This design was run with a modified .lib file in place of the original IHP SG13G2 PDK's. Gate delays, capacitances and power were changed (see the excerpt below), so these are not the results of the original IHP SG13G2. The PDK's .lef, .gds and wire RC files are unchanged.

### src/rtl/input_conditioner.sv
// Multi-channel input front end: synchroniser, polarity fix, debounce,
// registered press/release pulses and optional hold-to-repeat per channel.
module input_conditioner #(
    parameter int                  CHANNELS        = 4,
    parameter int                  SYNC_STAGES     = 2,
    parameter int                  DEBOUNCE_CYCLES = 330000,
    parameter logic [CHANNELS-1:0] INVERT          = '0,
    parameter int                  REPEAT_DELAY    = 16500000,
    parameter int                  REPEAT_PERIOD   = 3300000
) (
    input  logic                clk,
    input  logic                rst,
    input  logic [CHANNELS-1:0] raw_in,
    input  logic [CHANNELS-1:0] repeat_en,
    output logic [CHANNELS-1:0] level,
    output logic [CHANNELS-1:0] press,
    output logic [CHANNELS-1:0] release_pulse,
    output logic                changed
);

    localparam int CW         = $clog2(DEBOUNCE_CYCLES + 1);
    localparam int REPEAT_MAX = (REPEAT_DELAY > REPEAT_PERIOD) ? REPEAT_DELAY : REPEAT_PERIOD;
    localparam int TW         = $clog2(((REPEAT_MAX > 1) ? REPEAT_MAX : 1) + 1);

    localparam logic [CW-1:0] DB_LAST     = CW'(DEBOUNCE_CYCLES - 1);
    localparam logic [TW-1:0] DELAY_LAST  = TW'((REPEAT_DELAY > 0) ? REPEAT_DELAY - 1 : 0);
    localparam logic [TW-1:0] PERIOD_LAST = TW'((REPEAT_PERIOD > 0) ? REPEAT_PERIOD - 1 : 0);
    localparam bit            REPEAT_ON   = (REPEAT_DELAY != 0);

    // States: IDLE no repeat pending | DELAY waiting for first repeat | RPT periodic repeats
    typedef enum logic [1:0] {IDLE, DELAY, RPT} rep_state_t;

    for (genvar i = 0; i < CHANNELS; i++) begin : g_ch
        logic [SYNC_STAGES-1:0] sync_q;
        logic [CW-1:0]          db_cnt;
        logic                   lvl_q;
        logic                   press_q;
        logic                   rel_q;
        logic                   synced;
        logic                   differ;
        logic                   toggle;
        logic                   rise;
        logic                   fall;
        logic                   rep_fire;
        rep_state_t             state_q;
        rep_state_t             state_d;
        logic [TW-1:0]          tmr_q;
        logic [TW-1:0]          tmr_d;

        assign synced = sync_q[SYNC_STAGES-1];
        assign differ = synced ^ lvl_q;
        assign toggle = differ && (db_cnt == DB_LAST);
        assign rise   = toggle && !lvl_q;
        assign fall   = toggle && lvl_q;

        // A debounced fall or a dropped enable always wins over a timer expiry.
        always_comb begin
            state_d  = state_q;
            tmr_d    = tmr_q;
            rep_fire = 1'b0;
            case (state_q)
                IDLE: begin
                    if (rise && repeat_en[i] && REPEAT_ON) begin
                        state_d = DELAY;
                        tmr_d   = '0;
                    end
                end
                DELAY: begin
                    if (fall || !repeat_en[i]) begin
                        state_d = IDLE;
                        tmr_d   = '0;
                    end else if (tmr_q == DELAY_LAST) begin
                        rep_fire = 1'b1;
                        state_d  = RPT;
                        tmr_d    = '0;
                    end else begin
                        tmr_d = tmr_q + TW'(1);
                    end
                end
                RPT: begin
                    if (fall || !repeat_en[i]) begin
                        state_d = IDLE;
                        tmr_d   = '0;
                    end else if (tmr_q == PERIOD_LAST) begin
                        rep_fire = 1'b1;
                        tmr_d    = '0;
                    end else begin
                        tmr_d = tmr_q + TW'(1);
                    end
                end
                default: begin
                    state_d = IDLE;
                    tmr_d   = '0;
                end
            endcase
        end

        always_ff @(posedge clk) begin
            if (rst) begin
                sync_q  <= '0;
                db_cnt  <= '0;
                lvl_q   <= 1'b0;
                press_q <= 1'b0;
                rel_q   <= 1'b0;
                state_q <= IDLE;
                tmr_q   <= '0;
            end else begin
                sync_q  <= {sync_q[SYNC_STAGES-2:0], raw_in[i] ^ INVERT[i]};
                db_cnt  <= (differ && !toggle) ? db_cnt + CW'(1) : '0;
                lvl_q   <= lvl_q ^ toggle;
                press_q <= rise || rep_fire;
                rel_q   <= fall;
                state_q <= state_d;
                tmr_q   <= tmr_d;
            end
        end

        assign level[i]         = lvl_q;
        assign press[i]         = press_q;
        assign release_pulse[i] = rel_q;
    end

    assign changed = |(press | release_pulse);

endmodule
### config.mk
export PLATFORM = ihp-sg13g2
export DESIGN_NAME = input_conditioner
export DESIGN_NICKNAME = d
export VERILOG_FILES = /design/src/rtl/input_conditioner.sv
export SDC_FILE = /design/constraint.sdc
export NUM_CORES = 1
export LEC_CHECK = 0
export BUFFER_PORTS_ARGS = -buffer_cell sg13g2_buf_2
export CAP_MARGIN = 20
export CORE_MARGIN = 18
export CORE_UTILIZATION = 46
export CTS_CLUSTER_DIAMETER = 30
export DETAILED_ROUTE_END_ITERATION = 16
export LIB_FILES = /design/modified/sg13g2_stdcell_typ_1p20V_25C.lib
export PLACE_DENSITY = 0.73
export SYNTH_ARGS = -nofsm -noshare
export SYNTH_HDL_FRONTEND = slang
export SYNTH_SLANG_ARGS = --single-unit
export TNS_END_PERCENT = 20
### constraint.sdc
create_clock -name clk -period 1.58 [get_ports clk]
set_clock_uncertainty 0.1 [all_clocks]
set_input_delay 0.079 -clock clk [delete_from_list [all_inputs] [get_ports clk]]
set_output_delay 0.079 -clock clk [all_outputs]
set_load 0.01 [all_outputs]
### ihp-sg13g2_excerpts/config.mk
# Some lines of ihp-sg13g2/config.mk
# The design's config.mk overrides what is set with ?=.
export DONT_USE_CELLS += \
sg13g2_lgcp_1 \
sg13g2_sighold \
sg13g2_slgcp_1 \
sg13g2_dfrbp_2
export IO_PLACER_V ?= Metal2
export IO_PLACER_H ?= Metal3
export CORE_MARGIN ?= 17.5
export PLACE_DENSITY ?= 0.65
export MIN_ROUTING_LAYER    ?= Metal2
export MAX_ROUTING_LAYER    ?= Metal5
### ihp-sg13g2_excerpts/tech.lef
# Some lines of ihp-sg13g2/lef/sg13g2_tech.lef
LAYER Metal1
  TYPE ROUTING ;
  DIRECTION HORIZONTAL ;
  PITCH 0.42 ;
  WIDTH 0.16 ;
END Metal1
LAYER Metal2
  TYPE ROUTING ;
  DIRECTION VERTICAL ;
  PITCH 0.48 ;
  WIDTH 0.20 ;
END Metal2
LAYER Metal3
  TYPE ROUTING ;
  DIRECTION HORIZONTAL ;
  PITCH 0.42 ;
  WIDTH 0.20 ;
END Metal3
LAYER Metal4
  TYPE ROUTING ;
  DIRECTION VERTICAL ;
  PITCH 0.48 ;
  WIDTH 0.20 ;
END Metal4
LAYER Metal5
  TYPE ROUTING ;
  DIRECTION HORIZONTAL ;
  PITCH 0.42 ;
  WIDTH 0.20 ;
END Metal5
# Some lines of ihp-sg13g2/lef/sg13g2_stdcell.lef
SITE CoreSite
  CLASS CORE ;
  SIZE 0.48 BY 3.78 ;
END CoreSite
### ihp-sg13g2_excerpts/setRC.tcl
# Some lines of ihp-sg13g2/setRC.tcl
# kohm/um and pF/um, for estimates until the routed wires are extracted.
set_layer_rc -layer Metal2 -resistance 2.53519E-03 -capacitance 1.69121E-04
set_layer_rc -layer Metal3 -resistance 1.54329E-03 -capacitance 1.82832E-04
set_layer_rc -layer Metal4 -resistance 6.31424E-04 -capacitance 1.66454E-04
set_layer_rc -layer Metal5 -resistance 6.84051E-04 -capacitance 8.57431E-05
set_wire_rc -signal -resistance 2.07259E-03 -capacitance 1.73072E-04
set_wire_rc -clock -resistance 2.48603E-03 -capacitance 1.44812E-04
### ihp-sg13g2_excerpts/modified/cells.lib
/* modified .lib: these are not the original PDK's values */
/* Excerpt of the modified library that the flow read. It holds, for a selection of cell families,
   the type with the most instances after synthesis (run 1). It also covers part of the worst setup
   path after synthesis (run 1). Some of that path's arcs have their delay table, with only the
   index points near the path's slews and loads. Of an arc's conditions, only those that set its
   delay on the path are kept. The other tables are samples, cut to their first index points.
   Everything else is left out. */
/* /design/modified/sg13g2_stdcell_typ_1p20V_25C.lib (modified) */
library (sg13g2_stdcell_typ_1p20V_25C) {
  delay_model : table_lookup;
  capacitive_load_unit (1,pf);
  leakage_power_unit : "1pW";
  time_unit : "1ns";
  voltage_unit : "1V";
  input_threshold_pct_fall : 50;
  input_threshold_pct_rise : 50;
  nom_voltage : 1.2;
  output_threshold_pct_fall : 50;
  output_threshold_pct_rise : 50;
  slew_lower_threshold_pct_fall : 20;
  slew_lower_threshold_pct_rise : 20;
  slew_upper_threshold_pct_fall : 80;
  slew_upper_threshold_pct_rise : 80;
  power_lut_template (POWER_7x7ds1) {
    variable_1 : input_transition_time;
    variable_2 : total_output_net_capacitance;
  }
  lu_table_template (TIMING_DELAY_7x7ds1) {
    variable_1 : input_net_transition;
    variable_2 : total_output_net_capacitance;
  }
  power_lut_template (passive_POWER_7x1ds1) {
    variable_1 : input_transition_time;
  }
  cell (sg13g2_a21o_1) {
    area : 12.7008;
    pin (X) {
      direction : "output";
      function : "((A1*A2)+B1)";
      max_capacitance : 0.3;
      timing () {
        related_pin : "A2";
        timing_sense : positive_unate;
        timing_type : combinational;
        when : "!B1";
        cell_fall (TIMING_DELAY_7x7ds1) {
          index_1 ("0.0186, 0.0966");
          index_2 ("0.001, 0.0234");
          values ( \
            "0.115636, 0.189788", \
            "0.151575, 0.226483" \
          );
        }
      }
    }
    pin (A1) {
      direction : "input";
      capacitance : 0.00244582;
    }
    pin (A2) {
      direction : "input";
      capacitance : 0.00252661;
    }
    pin (B1) {
      direction : "input";
      capacitance : 0.00236847;
    }
  }
  cell (sg13g2_a21oi_1) {
    area : 9.072;
    cell_leakage_power : 84.713;
    pin (Y) {
      direction : "output";
      function : "!((A1*A2)+B1)";
      max_capacitance : 0.3;
    }
    pin (A1) {
      direction : "input";
      capacitance : 0.00271253;
    }
    pin (A2) {
      direction : "input";
      capacitance : 0.00274454;
    }
    pin (B1) {
      direction : "input";
      capacitance : 0.00259046;
    }
  }
  cell (sg13g2_and2_1) {
    area : 9.072;
    cell_leakage_power : 99.0792;
    pin (X) {
      direction : "output";
      function : "(A*B)";
      max_capacitance : 0.3;
    }
    pin (A) {
      direction : "input";
      capacitance : 0.0030765;
    }
    pin (B) {
      direction : "input";
      capacitance : 0.00306871;
    }
  }
  cell (sg13g2_and4_1) {
    area : 14.5152;
    pin (X) {
      direction : "output";
      function : "(A*B*C*D)";
      max_capacitance : 0.3;
      timing () {
        related_pin : "A";
        timing_sense : positive_unate;
        timing_type : combinational;
        cell_rise (TIMING_DELAY_7x7ds1) {
          index_1 ("0.0186, 0.0966");
          index_2 ("0.001, 0.0234");
          values ( \
            "0.126299, 0.218282", \
            "0.159685, 0.252428" \
          );
        }
      }
    }
    pin (A) {
      direction : "input";
      capacitance : 0.00286742;
    }
    pin (B) {
      direction : "input";
      capacitance : 0.00301991;
    }
    pin (C) {
      direction : "input";
      capacitance : 0.00301434;
    }
    pin (D) {
      direction : "input";
      capacitance : 0.00302397;
    }
  }
  cell (sg13g2_buf_1) {
    area : 7.2576;
    cell_leakage_power : 61.7775;
    pin (X) {
      direction : "output";
      function : "A";
      max_capacitance : 0.3;
    }
    pin (A) {
      direction : "input";
      capacitance : 0.00210495;
    }
  }
  cell (sg13g2_buf_8) {
    area : 23.5872;
    pin (X) {
      direction : "output";
      function : "A";
      max_capacitance : 2.4;
      timing () {
        related_pin : "A";
        timing_sense : positive_unate;
        timing_type : combinational;
        cell_rise (TIMING_DELAY_7x7ds1) {
          index_1 ("0.0186, 0.0966");
          index_2 ("0.001, 0.1872");
          values ( \
            "0.0502834, 0.11584", \
            "0.0843107, 0.150926" \
          );
        }
      }
    }
    pin (A) {
      direction : "input";
      capacitance : 0.00796618;
    }
  }
  cell (sg13g2_dfrbpq_1) {
    area : 48.9888;
    cell_leakage_power : 239.943;
    pin (Q) {
      direction : "output";
      function : "IQ";
      max_capacitance : 0.3;
      timing () {
        related_pin : "CLK";
        timing_sense : non_unate;
        timing_type : rising_edge;
        cell_rise (TIMING_DELAY_7x7ds1) {
          index_1 ("0.0186, 0.0966");
          index_2 ("0.001, 0.0234");
          values ( \
            "0.196953, 0.279161", \
            "0.244293, 0.327225" \
          );
        }
      }
    }
    pin (CLK) {
      direction : "input";
      capacitance : 0.0025758;
      internal_power () {
        rise_power (passive_POWER_7x1ds1) {
          index_1 ("0.0186, 0.0966, 0.174");
          values ( \
            "0.0135876, 0.0131124, 0.0131449" \
          );
        }
      }
    }
    pin (D) {
      direction : "input";
      capacitance : 0.00132025;
    }
    pin (RESET_B) {
      direction : "input";
      capacitance : 0.00473059;
    }
    ff (IQ,IQN) {
      clear : "RESET_B'";
      clocked_on : "CLK";
      next_state : "D";
    }
  }
  cell (sg13g2_inv_1) {
    area : 5.4432;
    cell_leakage_power : 34.0217;
    pin (Y) {
      direction : "output";
      function : "!(A)";
      max_capacitance : 0.3;
      timing () {
        related_pin : "A";
        timing_sense : negative_unate;
        timing_type : combinational;
        cell_rise (TIMING_DELAY_7x7ds1) {
          index_1 ("0.0186, 0.0966, 0.174");
          index_2 ("0.001, 0.0234, 0.039");
          values ( \
            "0.0141896, 0.0585789, 0.0884145", \
            "0.027485, 0.0878915, 0.118916", \
            "0.0341269, 0.111111, 0.145754" \
          );
        }
      }
    }
    pin (A) {
      direction : "input";
      capacitance : 0.00312552;
    }
  }
  cell (sg13g2_mux2_1) {
    area : 18.144;
    cell_leakage_power : 229.095;
    pin (X) {
      direction : "output";
      function : "(!S*A0)+(S*A1)";
      max_capacitance : 0.3;
      timing () {
        related_pin : "A0";
        timing_sense : positive_unate;
        timing_type : combinational;
        cell_rise (TIMING_DELAY_7x7ds1) {
          index_1 ("0.0186, 0.0966");
          index_2 ("0.001, 0.0234, 0.039");
          values ( \
            "0.055989, 0.106037, 0.137495", \
            "0.081157, 0.13144, 0.162967" \
          );
        }
      }
    }
    pin (A0) {
      direction : "input";
      capacitance : 0.00297519;
    }
    pin (A1) {
      direction : "input";
      capacitance : 0.00308653;
    }
    pin (S) {
      direction : "input";
      capacitance : 0.00540383;
    }
  }
  cell (sg13g2_nand2_1) {
    area : 7.2576;
    cell_leakage_power : 54.4346;
    pin (Y) {
      direction : "output";
      function : "!(A*B)";
      max_capacitance : 0.3;
    }
    pin (A) {
      direction : "input";
      capacitance : 0.00314566;
    }
    pin (B) {
      direction : "input";
      capacitance : 0.00324615;
    }
  }
  cell (sg13g2_nand4_1) {
    area : 10.8864;
    pin (Y) {
      direction : "output";
      function : "!(A*B*C*D)";
      max_capacitance : 0.3;
      timing () {
        related_pin : "D";
        timing_sense : negative_unate;
        timing_type : combinational;
        cell_fall (TIMING_DELAY_7x7ds1) {
          index_1 ("0.0186, 0.0966, 0.174");
          index_2 ("0.001, 0.0234");
          values ( \
            "0.0613877, 0.193059", \
            "0.0805076, 0.214589", \
            "0.09361, 0.231943" \
          );
        }
      }
    }
    pin (A) {
      direction : "input";
      capacitance : 0.00312942;
    }
    pin (B) {
      direction : "input";
      capacitance : 0.00328127;
    }
    pin (C) {
      direction : "input";
      capacitance : 0.00330169;
    }
    pin (D) {
      direction : "input";
      capacitance : 0.00326928;
    }
  }
  cell (sg13g2_nor2_1) {
    area : 7.2576;
    cell_leakage_power : 46.4372;
    pin (Y) {
      direction : "output";
      function : "!(A+B)";
      max_capacitance : 0.3;
      timing () {
        related_pin : "A";
        timing_sense : negative_unate;
        timing_type : combinational;
        cell_rise (TIMING_DELAY_7x7ds1) {
          index_1 ("0.0186, 0.0966");
          index_2 ("0.001, 0.0234, 0.039");
          values ( \
            "0.050757, 0.20923, 0.317862", \
            "0.0793888, 0.246888, 0.355886" \
          );
        }
      }
      internal_power () {
        related_pin : "B";
        rise_power (POWER_7x7ds1) {
          index_1 ("0.0186, 0.0966, 0.174");
          index_2 ("0.001, 0.0234, 0.039");
          values ( \
            "0.00362848, 0.00430715, 0.00431122", \
            "0.00349298, 0.0038957, 0.0039534", \
            "0.00374328, 0.00385977, 0.0038907" \
          );
        }
      }
    }
    pin (A) {
      direction : "input";
      capacitance : 0.00276702;
    }
    pin (B) {
      direction : "input";
      capacitance : 0.00265634;
    }
  }
  cell (sg13g2_o21ai_1) {
    area : 9.072;
    cell_leakage_power : 56.988;
    pin (Y) {
      direction : "output";
      function : "!((A1+A2)*B1)";
      max_capacitance : 0.3;
      timing () {
        related_pin : "A1";
        timing_sense : negative_unate;
        timing_type : combinational;
        cell_rise (TIMING_DELAY_7x7ds1) {
          index_1 ("0.0186, 0.0966");
          index_2 ("0.001, 0.0234, 0.039");
          values ( \
            "0.0775361, 0.259407, 0.383941", \
            "0.110604, 0.296997, 0.42186" \
          );
        }
      }
    }
    pin (A1) {
      direction : "input";
      capacitance : 0.003911;
    }
    pin (A2) {
      direction : "input";
      capacitance : 0.0038751;
    }
    pin (B1) {
      direction : "input";
      capacitance : 0.00372317;
    }
  }
  cell (sg13g2_or2_1) {
    area : 9.072;
    cell_leakage_power : 55.1496;
    pin (X) {
      direction : "output";
      function : "(A+B)";
      max_capacitance : 0.3;
    }
    pin (A) {
      direction : "input";
      capacitance : 0.0021725;
    }
    pin (B) {
      direction : "input";
      capacitance : 0.00202147;
    }
  }
  cell (sg13g2_or3_2) {
    area : 14.5152;
    pin (X) {
      direction : "output";
      function : "(A+B+C)";
      max_capacitance : 0.6;
      timing () {
        related_pin : "C";
        timing_sense : positive_unate;
        timing_type : combinational;
        cell_fall (TIMING_DELAY_7x7ds1) {
          index_1 ("0.0186, 0.0966, 0.174");
          index_2 ("0.001, 0.0468");
          values ( \
            "0.0985905, 0.159632", \
            "0.11854, 0.179453", \
            "0.136756, 0.198246" \
          );
        }
      }
    }
    pin (A) {
      direction : "input";
      capacitance : 0.00227541;
    }
    pin (B) {
      direction : "input";
      capacitance : 0.00221896;
    }
    pin (C) {
      direction : "input";
      capacitance : 0.0021091;
    }
  }
  cell (sg13g2_or4_1) {
    area : 14.5152;
    pin (X) {
      direction : "output";
      function : "(A+B+C+D)";
      max_capacitance : 0.3;
      timing () {
        related_pin : "C";
        timing_sense : positive_unate;
        timing_type : combinational;
        cell_fall (TIMING_DELAY_7x7ds1) {
          index_1 ("0.0186, 0.0966, 0.174");
          index_2 ("0.001, 0.0234, 0.039");
          values ( \
            "0.111379, 0.169428, 0.19743", \
            "0.12855, 0.187026, 0.214915", \
            "0.142865, 0.201913, 0.229836" \
          );
        }
      }
    }
    pin (A) {
      direction : "input";
      capacitance : 0.00227731;
    }
    pin (B) {
      direction : "input";
      capacitance : 0.00219749;
    }
    pin (C) {
      direction : "input";
      capacitance : 0.00216866;
    }
    pin (D) {
      direction : "input";
      capacitance : 0.00209642;
    }
  }
  cell (sg13g2_tiehi) {
    area : 7.2576;
    cell_leakage_power : 26.1297;
    pin (L_HI) {
      direction : "output";
      function : "1";
    }
  }
  cell (sg13g2_xor2_1) {
    area : 14.5152;
    cell_leakage_power : 85.0158;
    pin (X) {
      direction : "output";
      function : "(A^B)";
      max_capacitance : 0.3;
      timing () {
        related_pin : "A";
        timing_sense : non_unate;
        timing_type : combinational;
        cell_rise (TIMING_DELAY_7x7ds1) {
          index_1 ("0.0186, 0.0966, 0.174");
          index_2 ("0.001, 0.0234");
          values ( \
            "0.0587262, 0.190667", \
            "0.0873396, 0.223767", \
            "0.10485, 0.25163" \
          );
        }
      }
      internal_power () {
        related_pin : "B";
        rise_power (POWER_7x7ds1) {
          index_1 ("0.0186, 0.0966");
          index_2 ("0.001, 0.0234");
          values ( \
            "0.0110581, 0.0104065", \
            "0.00997366, 0.00988727" \
          );
        }
      }
    }
    pin (A) {
      direction : "input";
      capacitance : 0.0063198;
    }
    pin (B) {
      direction : "input";
      capacitance : 0.00564917;
    }
  }
}
# results with the modified .lib
* The excerpt's cells in the synthesized netlist (run 1)
** Cells by type
- dfrbpq_1 :: number 200, total area 9797.8 sq um
- nor2_1 :: number 145, total area 1052.4 sq um
- buf_1 :: number 106, total area 769.3 sq um
- nand2_1 :: number 80, total area 580.6 sq um
- a21oi_1 :: number 75, total area 680.4 sq um
- nand4_1 :: number 71, total area 772.9 sq um
- xor2_1 :: number 67, total area 972.5 sq um
- and2_1 :: number 60, total area 544.3 sq um
- o21ai_1 :: number 51, total area 462.7 sq um
- inv_1 :: number 45, total area 244.9 sq um
- or2_1 :: number 26, total area 235.9 sq um
- and4_1 :: number 24, total area 348.4 sq um
- a21o_1 :: number 18, total area 228.6 sq um
- or4_1 :: number 12, total area 174.2 sq um
- buf_8 :: number 5, total area 117.9 sq um
- mux2_1 :: number 3, total area 54.4 sq um
- or3_2 :: number 2, total area 29.0 sq um
- tiehi :: number 1, total area 7.3 sq um
- types not in the excerpt (17) :: number 347, total area 3909.7 sq um
- total :: number 1338, total area 20983.2 sq um

* Worst setup path after synthesis (run 1), arc by arc
No wires, ideal clock.
** Start of the path
- Path type :: register -> register
- Clock arrival at the launching flip-flop :: 0.0000 ns
** Arcs
- dfrbpq_1 :: pins CLK -> Q, edges rise -> rise, slew at the input 0.0000 ns, fanout 1, load capacitance 0.0081 pF, arc delay 0.2117 ns
- buf_8 :: pins A -> X, edges rise -> rise, slew at the input 0.0560 ns, fanout 5, load capacitance 0.0182 pF, arc delay 0.0727 ns
- and4_1 :: pins A -> X, edges rise -> rise, slew at the input 0.0219 ns, fanout 1, load capacitance 0.0081 pF, arc delay 0.1569 ns
- buf_8 :: pins A -> X, edges rise -> rise, slew at the input 0.0652 ns, fanout 9, load capacitance 0.0320 pF, arc delay 0.0816 ns
- nand4_1 :: pins D -> Y, edges rise -> fall, slew at the input 0.0282 ns, fanout 2, load capacitance 0.0069 pF, arc delay 0.0987 ns
- or3_2 :: pins C -> X, edges fall -> fall, slew at the input 0.0896 ns, fanout 1, load capacitance 0.0021 pF, arc delay 0.1182 ns
- buf_1 :: pins A -> X, edges fall -> fall, slew at the input 0.0266 ns, fanout 5, load capacitance 0.0164 pF, arc delay 0.0848 ns
- a21o_1 :: pins A2 -> X, edges fall -> fall, slew at the input 0.0536 ns, fanout 1, load capacitance 0.0021 pF, arc delay 0.1354 ns
- buf_1 :: pins A -> X, edges fall -> fall, slew at the input 0.0297 ns, fanout 8, load capacitance 0.0229 pF, arc delay 0.1005 ns
- or4_1 :: pins C -> X, edges fall -> fall, slew at the input 0.0707 ns, fanout 1, load capacitance 0.0027 pF, arc delay 0.1272 ns
- a221oi_1 :: pins B2 -> Y, edges fall -> rise, slew at the input 0.0275 ns, fanout 1, load capacitance 0.0013 pF, arc delay 0.1304 ns
** At the end point
- Arrival :: 1.3180 ns
- Data required time :: 1.3014 ns
- Path slack :: -0.0166 ns

# results with the modified .lib
==> impl_metrics.env, run 1 <==
export IMPL_outcome="complete, but fails checks"
export IMPL_violations="max-fanout violations, negative setup slack"
export IMPL_power_frac_seq_pct=56.9
export IMPL_leakage_nw=640
export IMPL_synth_cells=1338
export IMPL_syn_area_per_cell_um2=15.7
export IMPL_max_cap_violations=0
export IMPL_drv_fanout=1
export IMPL_post_place_ws_ps=-32.2
export IMPL_synthDistinctLibCells=35
export IMPL_grt_pass1_wl_mm=56.9
export IMPL_worst_pin_slew_ps=327
export IMPL_fin_crit_sh_pct=102
export IMPL_synth_main_ff_cell="dfrbpq_1"
export IMPL_start_kind="flop"
export IMPL_setup_viol=7
export IMPL_min_path_type="input port to flop"
export IMPL_power_w=0.0149
export IMPL_ant_nets=0
export IMPL_fin_ws_ps=-25.9
export IMPL_rsz0062_at_grt="true"
export IMPL_die_w_um=250
export IMPL_rows=56
export IMPL_syn_to_final_growth_pct=20.3
export IMPL_ios=23
export IMPL_drive_gt1_share_pct=11.4
export IMPL_vdd_ir_drop_max_mv=10.7
export IMPL_grt_overflow=0
export IMPL_cts_tree="built"
export IMPL_fin_nets=1711
export IMPL_path_clk_slew_ps=20
export IMPL_hold_viol_final=0
export IMPL_antenna_found_initial=0
export IMPL_critPathKind="flop to flop"
export IMPL_num_antenna_cells=0
export IMPL_arrival_ps=1660
export IMPL_start_util_pct=46.5
export IMPL_tapCellCount=0
export IMPL_drc=0
export IMPL_combPwrFrac_pct=1.4
export IMPL_cts_buffers=49
export IMPL_die_h_um=250
export IMPL_clkLatencyLatePin_ps=320
export IMPL_cts_sinks=200
export IMPL_dp_hpwl_mm=25.9
export IMPL_coreArea_um2=45100
export IMPL_die_area_um2=62300
export IMPL_yosys_top_cells_area="dfrbpq_1, nor2_1, xor2_1"
export IMPL_p_per_area_nw_per_um2=590
export IMPL_slew_viol_final=0
export IMPL_slew_headroom_pct=87.0
export IMPL_cts_max_path_buffers=3
export IMPL_cts_root_buf="buf_8"
export IMPL_fin_setup_tns_ps=-68.7
export IMPL_vias_per_cell=5.69
export IMPL_crit_required_ps=1630
export IMPL_avgRoutedWirePerCell_um=20.1
export IMPL_synth_top_area_cell="dfrbpq_1"
export IMPL_p_switching_w=0.00158
export IMPL_critPathCaptureType="flop"
export IMPL_place_congestion=0.459
export IMPL_synth_seq_cells=200
export IMPL_ys_warn_count=1
export IMPL_yosysTopAreaCellShare_pct=46.7
export IMPL_grt_pass1_vias=9710
export IMPL_design_area_um2=25200
export IMPL_vias=9714
export IMPL_switching_share_pct=10.6
export IMPL_placed_cell_area_um2=23000
export IMPL_p_int_w=0.0133
export IMPL_dr_pass1_iters=5
export IMPL_post_route_min_period_ps=1610
export IMPL_pwr_share_clk_pct=41.8
export IMPL_cts_htree_levels=5
export IMPL_drtIter0Drc=506
export IMPL_numPortBuffers=22
export IMPL_grt_use_total_pct=7.39
export IMPL_seq_area_frac_synth_pct=46.7
export IMPL_wirelength_mm=34.4
export IMPL_max_freq_mhz=623
export IMPL_netlist_area_um2=21000
export IMPL_grt_max_degree=17
export IMPL_path_max_fanout=7
## metrics by stage
step | instances | utilization [%] | hold slack [ps]
floorplan | 1537 | - | 65.1
CTS | 1684 | 54.9 | 11.4
finish | 1707 | 55.9 | 30.8
detailed placement | 1616 | 51.0 | 155
global route | 1707 | 55.9 | 36.2
global placement | 1616 | 51.0 | 151
## flip-flops by register name, summed over array words and instances, names as in the netlist
signal        count
g_ch.rel_q        4
g_ch.press_q      4
g_ch.tmr_q       96
g_ch.lvl_q        4
g_ch.state_q      8
g_ch.db_cnt      76
g_ch.sync_q       8
## layout by cell type (no fill, tap or decap), types with 61 or more instances in the layout
cell / n
dfrbpq_1: 190
a21oi_1: 61
nand4_1: 71
nand2_1: 79
nand3_1: 65
xor2_1: 67
buf_1: 190
xnor2_1: 65
tiehi: 200
nor2_1: 143
## power groups by stage
stage / registers [W] / clock network, W / logic, W
3_5_place_dp: 0.00853 / 0 / 0.000170
5_1_grt: 0.00845 / 0.00652 / 0.000232
2_1_floorplan: 0.00852 / 0 / 0.000128
3_3_place_gp: 0.00853 / 0 / 0.000169
6_report: 0.00846 / 0.00622 / 0.000204
4_1_cts: 0.00846 / 0.00630 / 0.000193
## final timing paths
kind / start / endpoint / slack [ps] / depth (start not counted)
min: repeat_en[0] / g_ch[0].state_q[1] / 30 / 4
min reg2reg: g_ch[2].sync_q[0] / g_ch[2].sync_q[1] / 230 / 1
max: g_ch[1].tmr_q[0] / g_ch[1].tmr_q[19] / -30 / 8
max reg2reg: g_ch[1].tmr_q[0] / g_ch[1].tmr_q[19] / -30 / 8
## layout make-up
class	count	area, um^2
fillers	2481	19900
repair buffers	262	2230
clock buffers	57	1580
tie cells	200	1450
inverters	45	245
multi-input cells	943	9910
flip-flops and latches	200	9820
## worst max-delay path: stages (launching register included)
cell      delay, ps
dfrbpq_1        260
and4_1          200
nand4_1          90
buf_1           120
o21ai_1         170
a221oi_1        150
o21ai_1         150
buf_4           140
a21oi_1          50
## synthesized netlist by cell type, drive strengths merged (12+ instances only)
library cell,number
dfrbpq,200
buf,149
nor2,146
nand2,80
a21oi,79
nand4,71
xor2,67
nand3,65
xnor2,65
and2,60
o21ai,51
inv,45
nor3,40
nor4,38
nor2b,28
or2,26
or3,25
and4,24
a21o,18
nand2b,16
or4,12
## cell families after synthesis
logic type | share of synthesized area (%)
xor gates and xnor gates | 9.13
AOI/OAI and AO/OA | 7.50
DFF | 46.7
and+or+nand+nor | 29.2
other | 0.0346
buffers and inverters | 7.19
muxes | 0.259
## timing repair
action / in CTS / in global routing
setup buffers: 2 / 23
setup endpoints to repair: 47 / 131
gates cloned: 0 / 0
pin swaps: 6 / 51
resized for setup: 9 / 71
hold buffers: 9 / 0
hold endpoints to repair: 14 / 0
## layer usage
metal	up-vias	wire length (um)	share of wire [%]	global-route usage [%]
Metal5	-	0	0	0
Metal2	4266	19500	57	19.5
Metal3	228	13800	40	10.9
Metal4	0	1120	3.2	0.0280
Metal1	5220	-	-	-
Note: power is estimated with default switching activity, not from simulation.
==> run 2, diff against run 1 <==
Settings changed: CORE_MARGIN 18 to unset.
# results with the modified .lib
==> run 2 against run 1 <==
The run still ends with max-fanout violations, negative setup slack unresolved. Via count increased by 0.77%. Flip-flop and latch count unchanged. Critical path depth unchanged. Combinational power increased by 2%. Sequential power about the same.
==> impl_metrics.env, run 2 (synthesized netlist as in run 1, its figures left out) <==
export IMPL_outcome="complete, but fails checks"
export IMPL_worst_pin_slew_ps=357
export IMPL_fin_nets=1733
export IMPL_wirelength_mm=35.2
export IMPL_start_kind="flop"
export IMPL_setup_viol=6
export IMPL_arrival_ps=1650
export IMPL_layout_common_cells="buf_1, tiehi, dfrbpq_1"
export IMPL_path_clk_slew_ps=30
export IMPL_regArea_um2=9820
export IMPL_num_antenna_cells=0
export IMPL_dr_pass1_iters=5
export IMPL_ios=23
export IMPL_coreArea_um2=45100
export IMPL_drive_gt1_share_pct=13.3
export IMPL_leakage_nw=634
export IMPL_antenna_found_initial=0
export IMPL_hold_viol_final=0
export IMPL_tapCellCount=0
export IMPL_metal4_length_um=944
export IMPL_grt_overflow=0
export IMPL_vias_per_cell=5.66
export IMPL_clkLatencyLatePin_ps=330
export IMPL_wl_metal3_mm=14.1
export IMPL_grt_pass1_wl_mm=57.1
export IMPL_fin_crit_sh_pct=101
export IMPL_multi_input_area_um2=10100
export IMPL_die_area_um2=61800
export IMPL_max_cap_violations=0
export IMPL_slew_viol_final=0
export IMPL_place_congestion=0.452
export IMPL_crit_required_ps=1640
export IMPL_violations="max-fanout violations, negative setup slack"
export IMPL_syn_to_final_growth_pct=22.2
export IMPL_hold_path_startpoint="repeat_en[0]"
export IMPL_cts_htree_levels=5
export IMPL_slew_headroom_pct=85.7
export IMPL_drc=0
export IMPL_critPathKind="flop to flop"
export IMPL_start_util_pct=46.5
export IMPL_rows=56
export IMPL_max_freq_mhz=629
export IMPL_final_common_cell="buf_1"
export IMPL_cts_max_path_buffers=3
export IMPL_largest_register="g_ch.tmr_q"
export IMPL_die_h_um=249
export IMPL_fin_ws_ps=-9.74
export IMPL_metal2Wirelength_mm=20.2
export IMPL_grt_use_total_pct=7.46
export IMPL_p_per_area_nw_per_um2=582
export IMPL_whs_ps=17.6
export IMPL_vdd_ir_drop_max_mv=12.9
export IMPL_grt_pass1_vias=9693
export IMPL_cts_sinks=200
export IMPL_avgRoutedWirePerCell_um=20.4
export IMPL_ant_nets=0
export IMPL_path_max_fanout=7
export IMPL_power_w=0.0149
export IMPL_numPortBuffers=22
export IMPL_drtIter0Drc=529
export IMPL_r2r_start="g_ch[1].tmr_q[0]"
export IMPL_nFillCells=2430
export IMPL_reg_top3="g_ch.tmr_q x96, g_ch.db_cnt x76"
export IMPL_critPathCaptureType="flop"
export IMPL_cts_root_buf="buf_8"
export IMPL_crit_start="g_ch[1].tmr_q[0]"
export IMPL_cts_buffers=49
export IMPL_die_w_um=249
export IMPL_cts_tree="built"
export IMPL_rsz0062_at_grt="true"
export IMPL_dp_hpwl_mm=26.0
export IMPL_largest_register_ffs=96
export IMPL_drv_fanout=1
export IMPL_grt_max_degree=17
export IMPL_post_route_min_period_ps=1590
export IMPL_vias=9789
export IMPL_min_path_type="input port to flop"
export IMPL_fin_setup_tns_ps=-39.7
-- run 2: per-stage QoR --
| stage | std cells | util, % | cell area, um^2 | setup WS [ps] |
|---|---|---|---|---|
| 2_1_floorplan | 1537 | - | 22400 | 2.27 |
| 3_3_place_gp | 1628 | 51.1 | 23100 | 7.56 |
| 3_5_place_dp | 1628 | 51.1 | 23100 | -55.1 |
| 4_1_cts | 1697 | 55.2 | 24900 | -0.669 |
| 5_1_grt | 1729 | 56.8 | 25600 | -100 |
| 6_report | 1729 | 56.8 | 25600 | -9.74 |
-- run 2: path summary, 6_finish.rpt --
path	endpoint	slack [ps]	cells after the start
min reg2reg	g_ch[1].sync_q[1]	230	1
max	g_ch[1].tmr_q[15]	-10	8
max reg2reg	g_ch[1].tmr_q[15]	-10	8
min	g_ch[0].state_q[1]	20	4
-- run 2: power by group --
| part | total [W] | switching [W] | internal, W |
|---|---|---|---|
| Combinational | 0.000209 | 0.000129 | 0.0000800 |
| Sequential | 0.00846 | 0.00000425 | 0.00845 |
| Clock | 0.00625 | 0.00148 | 0.00477 |
| Total | 0.0149 | 0.00162 | 0.0133 |
-- run 2: layer usage --
metal / vias up / track usage (%) / share of wire, %
Metal1: 5255 / - / -
Metal2: 4334 / 19.4 / 57
Metal3: 198 / 11.2 / 40
Metal4: 2 / 0.155 / 2.7
Metal5: - / 0 / 0.017
-- run 2: timing repair --
action	in CTS	in global routing
setup buffers	4	32
endpoints found under the hold margin	14	0
setup endpoints to repair	51	117
cloned	0	0
pin swaps	7	55
gates resized for setup	11	106
hold buffers	8	0
-- run 2: worst max-delay path, cell delays in order, from the launching register on --
cell	delay [ps]
dfrbpq_1	260
and4_1	220
nand4_1	110
buf_4	100
o21ai_1	150
a221oi_1	150
o21ai_1	150
buf_4	150
a21oi_2	40
-- run 2: layout make-up --
cell class,count,area share (%)
Tie cell,200,5.66
Sequential cell,200,38.3
Multi-Input combinational cell,943,39.4
Clock buffer,57,6.15
Timing Repair Buffer,284,9.52
Inverter,45,0.955
==> run 3, diff against run 2 <==
==> constraint.sdc (replaced) <==
create_clock -name clk -period 1.58 [get_ports clk]
set_clock_uncertainty 0.1 [all_clocks]
set_input_delay 0.237 -clock clk [delete_from_list [all_inputs] [get_ports clk]]
set_output_delay 0.237 -clock clk [all_outputs]
set_load 0.01 [all_outputs]
# results with the modified .lib
==> run 3 against run 2 <==
Register-to-register slack about the same. Power shrank 0.12%. Non-clock buffer count is 7 lower. Setup slack improved by 8.9 ps. Global-route usage shrank 0.24 points. The run still ends with max-fanout violations, negative setup slack unresolved. Final cell count down 0.40%. Combinational power barely moved. Clock power about the same. Count of clock-buffer cells in the layout unchanged. Flip-flop and latch count stayed put. Maximum frequency increased by 0.56%.
==> impl_metrics.env, run 3 (synthesized netlist as in run 1, its figures left out) <==
export IMPL_cts_max_path_buffers=3
export IMPL_drive_gt1_share_pct=12.0
export IMPL_syn_to_final_growth_pct=21.5
export IMPL_arrival_ps=1640
export IMPL_ant_nets=0
export IMPL_min_path_type="input port to flop"
export IMPL_power_w=0.0149
export IMPL_cts_htree_levels=5
export IMPL_outcome="complete, but fails checks"
export IMPL_clkLatencyLatePin_ps=320
export IMPL_drv_fanout=1
export IMPL_cts_buffers=49
export IMPL_grt_pass1_vias=9614
export IMPL_grt_max_degree=17
export IMPL_rows=56
export IMPL_vias_per_cell=5.62
export IMPL_path_clk_slew_ps=30
export IMPL_layout_common_cells="buf_1, tiehi, dfrbpq_1"
export IMPL_slew_viol_final=0
export IMPL_critPathKind="flop to flop"
export IMPL_grt_overflow=0
export IMPL_fin_crit_sh_pct=100
export IMPL_wl_metal3_mm=13.9
export IMPL_violations="max-fanout violations, negative setup slack"
export IMPL_die_area_um2=61800
export IMPL_vias=9683
export IMPL_start_util_pct=46.5
export IMPL_cpLargestDelayFamily="simple AND/OR/NAND/NOR gates"
export IMPL_reg_top3="g_ch.tmr_q x96, g_ch.db_cnt x76"
export IMPL_die_w_um=249
export IMPL_vdd_ir_drop_max_mv=19.1
export IMPL_fin_ws_ps=-0.885
export IMPL_leakage_nw=643
export IMPL_p_per_area_nw_per_um2=585
export IMPL_cts_root_buf="buf_8"
export IMPL_nFillCells=2378
export IMPL_metal4_length_um=924
export IMPL_cp_slowest_cell="dfrbpq_1"
export IMPL_drc=0
export IMPL_avgRoutedWirePerCell_um=19.9
export IMPL_path_max_fanout=5
export IMPL_tapCellCount=0
export IMPL_wirelength_mm=34.2
export IMPL_grt_use_total_pct=7.23
export IMPL_rsz0062_at_grt="true"
export IMPL_final_common_cell="buf_1"
export IMPL_metal2Wirelength_mm=19.4
export IMPL_numPortBuffers=22
export IMPL_num_antenna_cells=0
export IMPL_coreArea_um2=45100
export IMPL_fin_setup_tns_ps=-0.885
export IMPL_dr_pass1_iters=5
export IMPL_cts_tree="built"
export IMPL_place_congestion=0.448
export IMPL_post_route_min_period_ps=1580
export IMPL_start_kind="flop"
export IMPL_worst_path_largest_cell_delay_ps=220
export IMPL_ios=23
export IMPL_cts_sinks=200
export IMPL_dp_hpwl_mm=25.5
export IMPL_drtIter0Drc=370
export IMPL_max_freq_mhz=633
export IMPL_crit_required_ps=1640
export IMPL_setup_viol=1
export IMPL_slew_headroom_pct=86.8
export IMPL_fin_nets=1726
export IMPL_largest_register_ffs=96
export IMPL_max_cap_violations=0
export IMPL_die_h_um=249
export IMPL_worst_path_buf_inv=2
export IMPL_hold_viol_final=0
export IMPL_worst_pin_slew_ps=330
export IMPL_grt_pass1_wl_mm=55.5
export IMPL_cp_cell_sequence="nor4_2, nand4_1, buf_1, or3_2, a21o_1, buf_2, o21ai_1, a21oi_2"
export IMPL_antenna_found_initial=0
export IMPL_critPathCaptureType="flop"
export IMPL_largest_register="g_ch.tmr_q"
-- run 3: changes by cell type in the layout (fill, tap and decap cells not counted), moves of 4 or more --
cell / previous run / this run
nor4_2: 27 / 23
nor2_1: 139 / 143
buf_2: 62 / 57
nor4_1: 11 / 15
nor2_2: 7 / 3
a21oi_1: 55 / 62
a21oi_2: 24 / 17
-- run 3: through the flow --
step / util (%) / hold WS [ps] / cell area (um^2) / setup WS, ps / instances
2_1_floorplan: - / 210 / 22400 / 2.27 / 1537
3_3_place_gp: 51.1 / 216 / 23100 / -15.2 / 1621
3_5_place_dp: 51.1 / 213 / 23100 / -39.7 / 1621
4_1_cts: 55.0 / 7.73 / 24800 / -9.47 / 1684
5_1_grt: 56.5 / 21.7 / 25500 / -82.6 / 1722
6_report: 56.5 / 33.0 / 25500 / -0.885 / 1722
-- run 3: tightest hold or removal path: stages --
cell     delay, ps
buf_2           90
nand2_1         30
nor3_1          40
-- run 3: path summary, 6_finish.rpt --
check                     start                  to  slack (ps)  depth (start not counted)
max reg2reg  g_ch[1].db_cnt[12]    g_ch[1].tmr_q[8]        -0.9                          8
min                repeat_en[1]  g_ch[1].state_q[1]          30                          3
min reg2reg   g_ch[1].sync_q[0]   g_ch[1].sync_q[1]         220                          1
max          g_ch[1].db_cnt[12]    g_ch[1].tmr_q[8]        -0.9                          8
-- run 3: power by group --
group	switching (W)	internal (W)
clock	0.00147	0.00477
combinational	0.000127	0.0000818
sequential	0.00000431	0.00846
-- run 3: final cells by class --
| type | count | area (um^2) | share of cell area, % |
|---|---|---|---|
| tie cells | 200 | 1450 | 5.69 |
| flip-flops and latches | 200 | 9820 | 38.5 |
| inverters | 45 | 245 | 0.961 |
| clock buffers | 57 | 1580 | 6.19 |
| repair buffers | 277 | 2400 | 9.40 |
| multi-input cells | 943 | 10000 | 39.2 |
-- run 3: repair_timing --
item	in CTS	in global routing
pin swaps	5	54
endpoints found under the setup margin	41	115
resized for setup	10	75
setup buffers	1	38
endpoints found under the hold margin	5	0
hold buffers	5	0
-- run 3: per-layer routing --
metal | share of wire, % | vias up | global-route usage [%]
Metal5 | 0 | - | 0
Metal4 | 2.7 | 0 | 0.0282
Metal3 | 41 | 183 | 11.0
Metal2 | 57 | 4254 | 18.7
Metal1 | - | 5246 | -
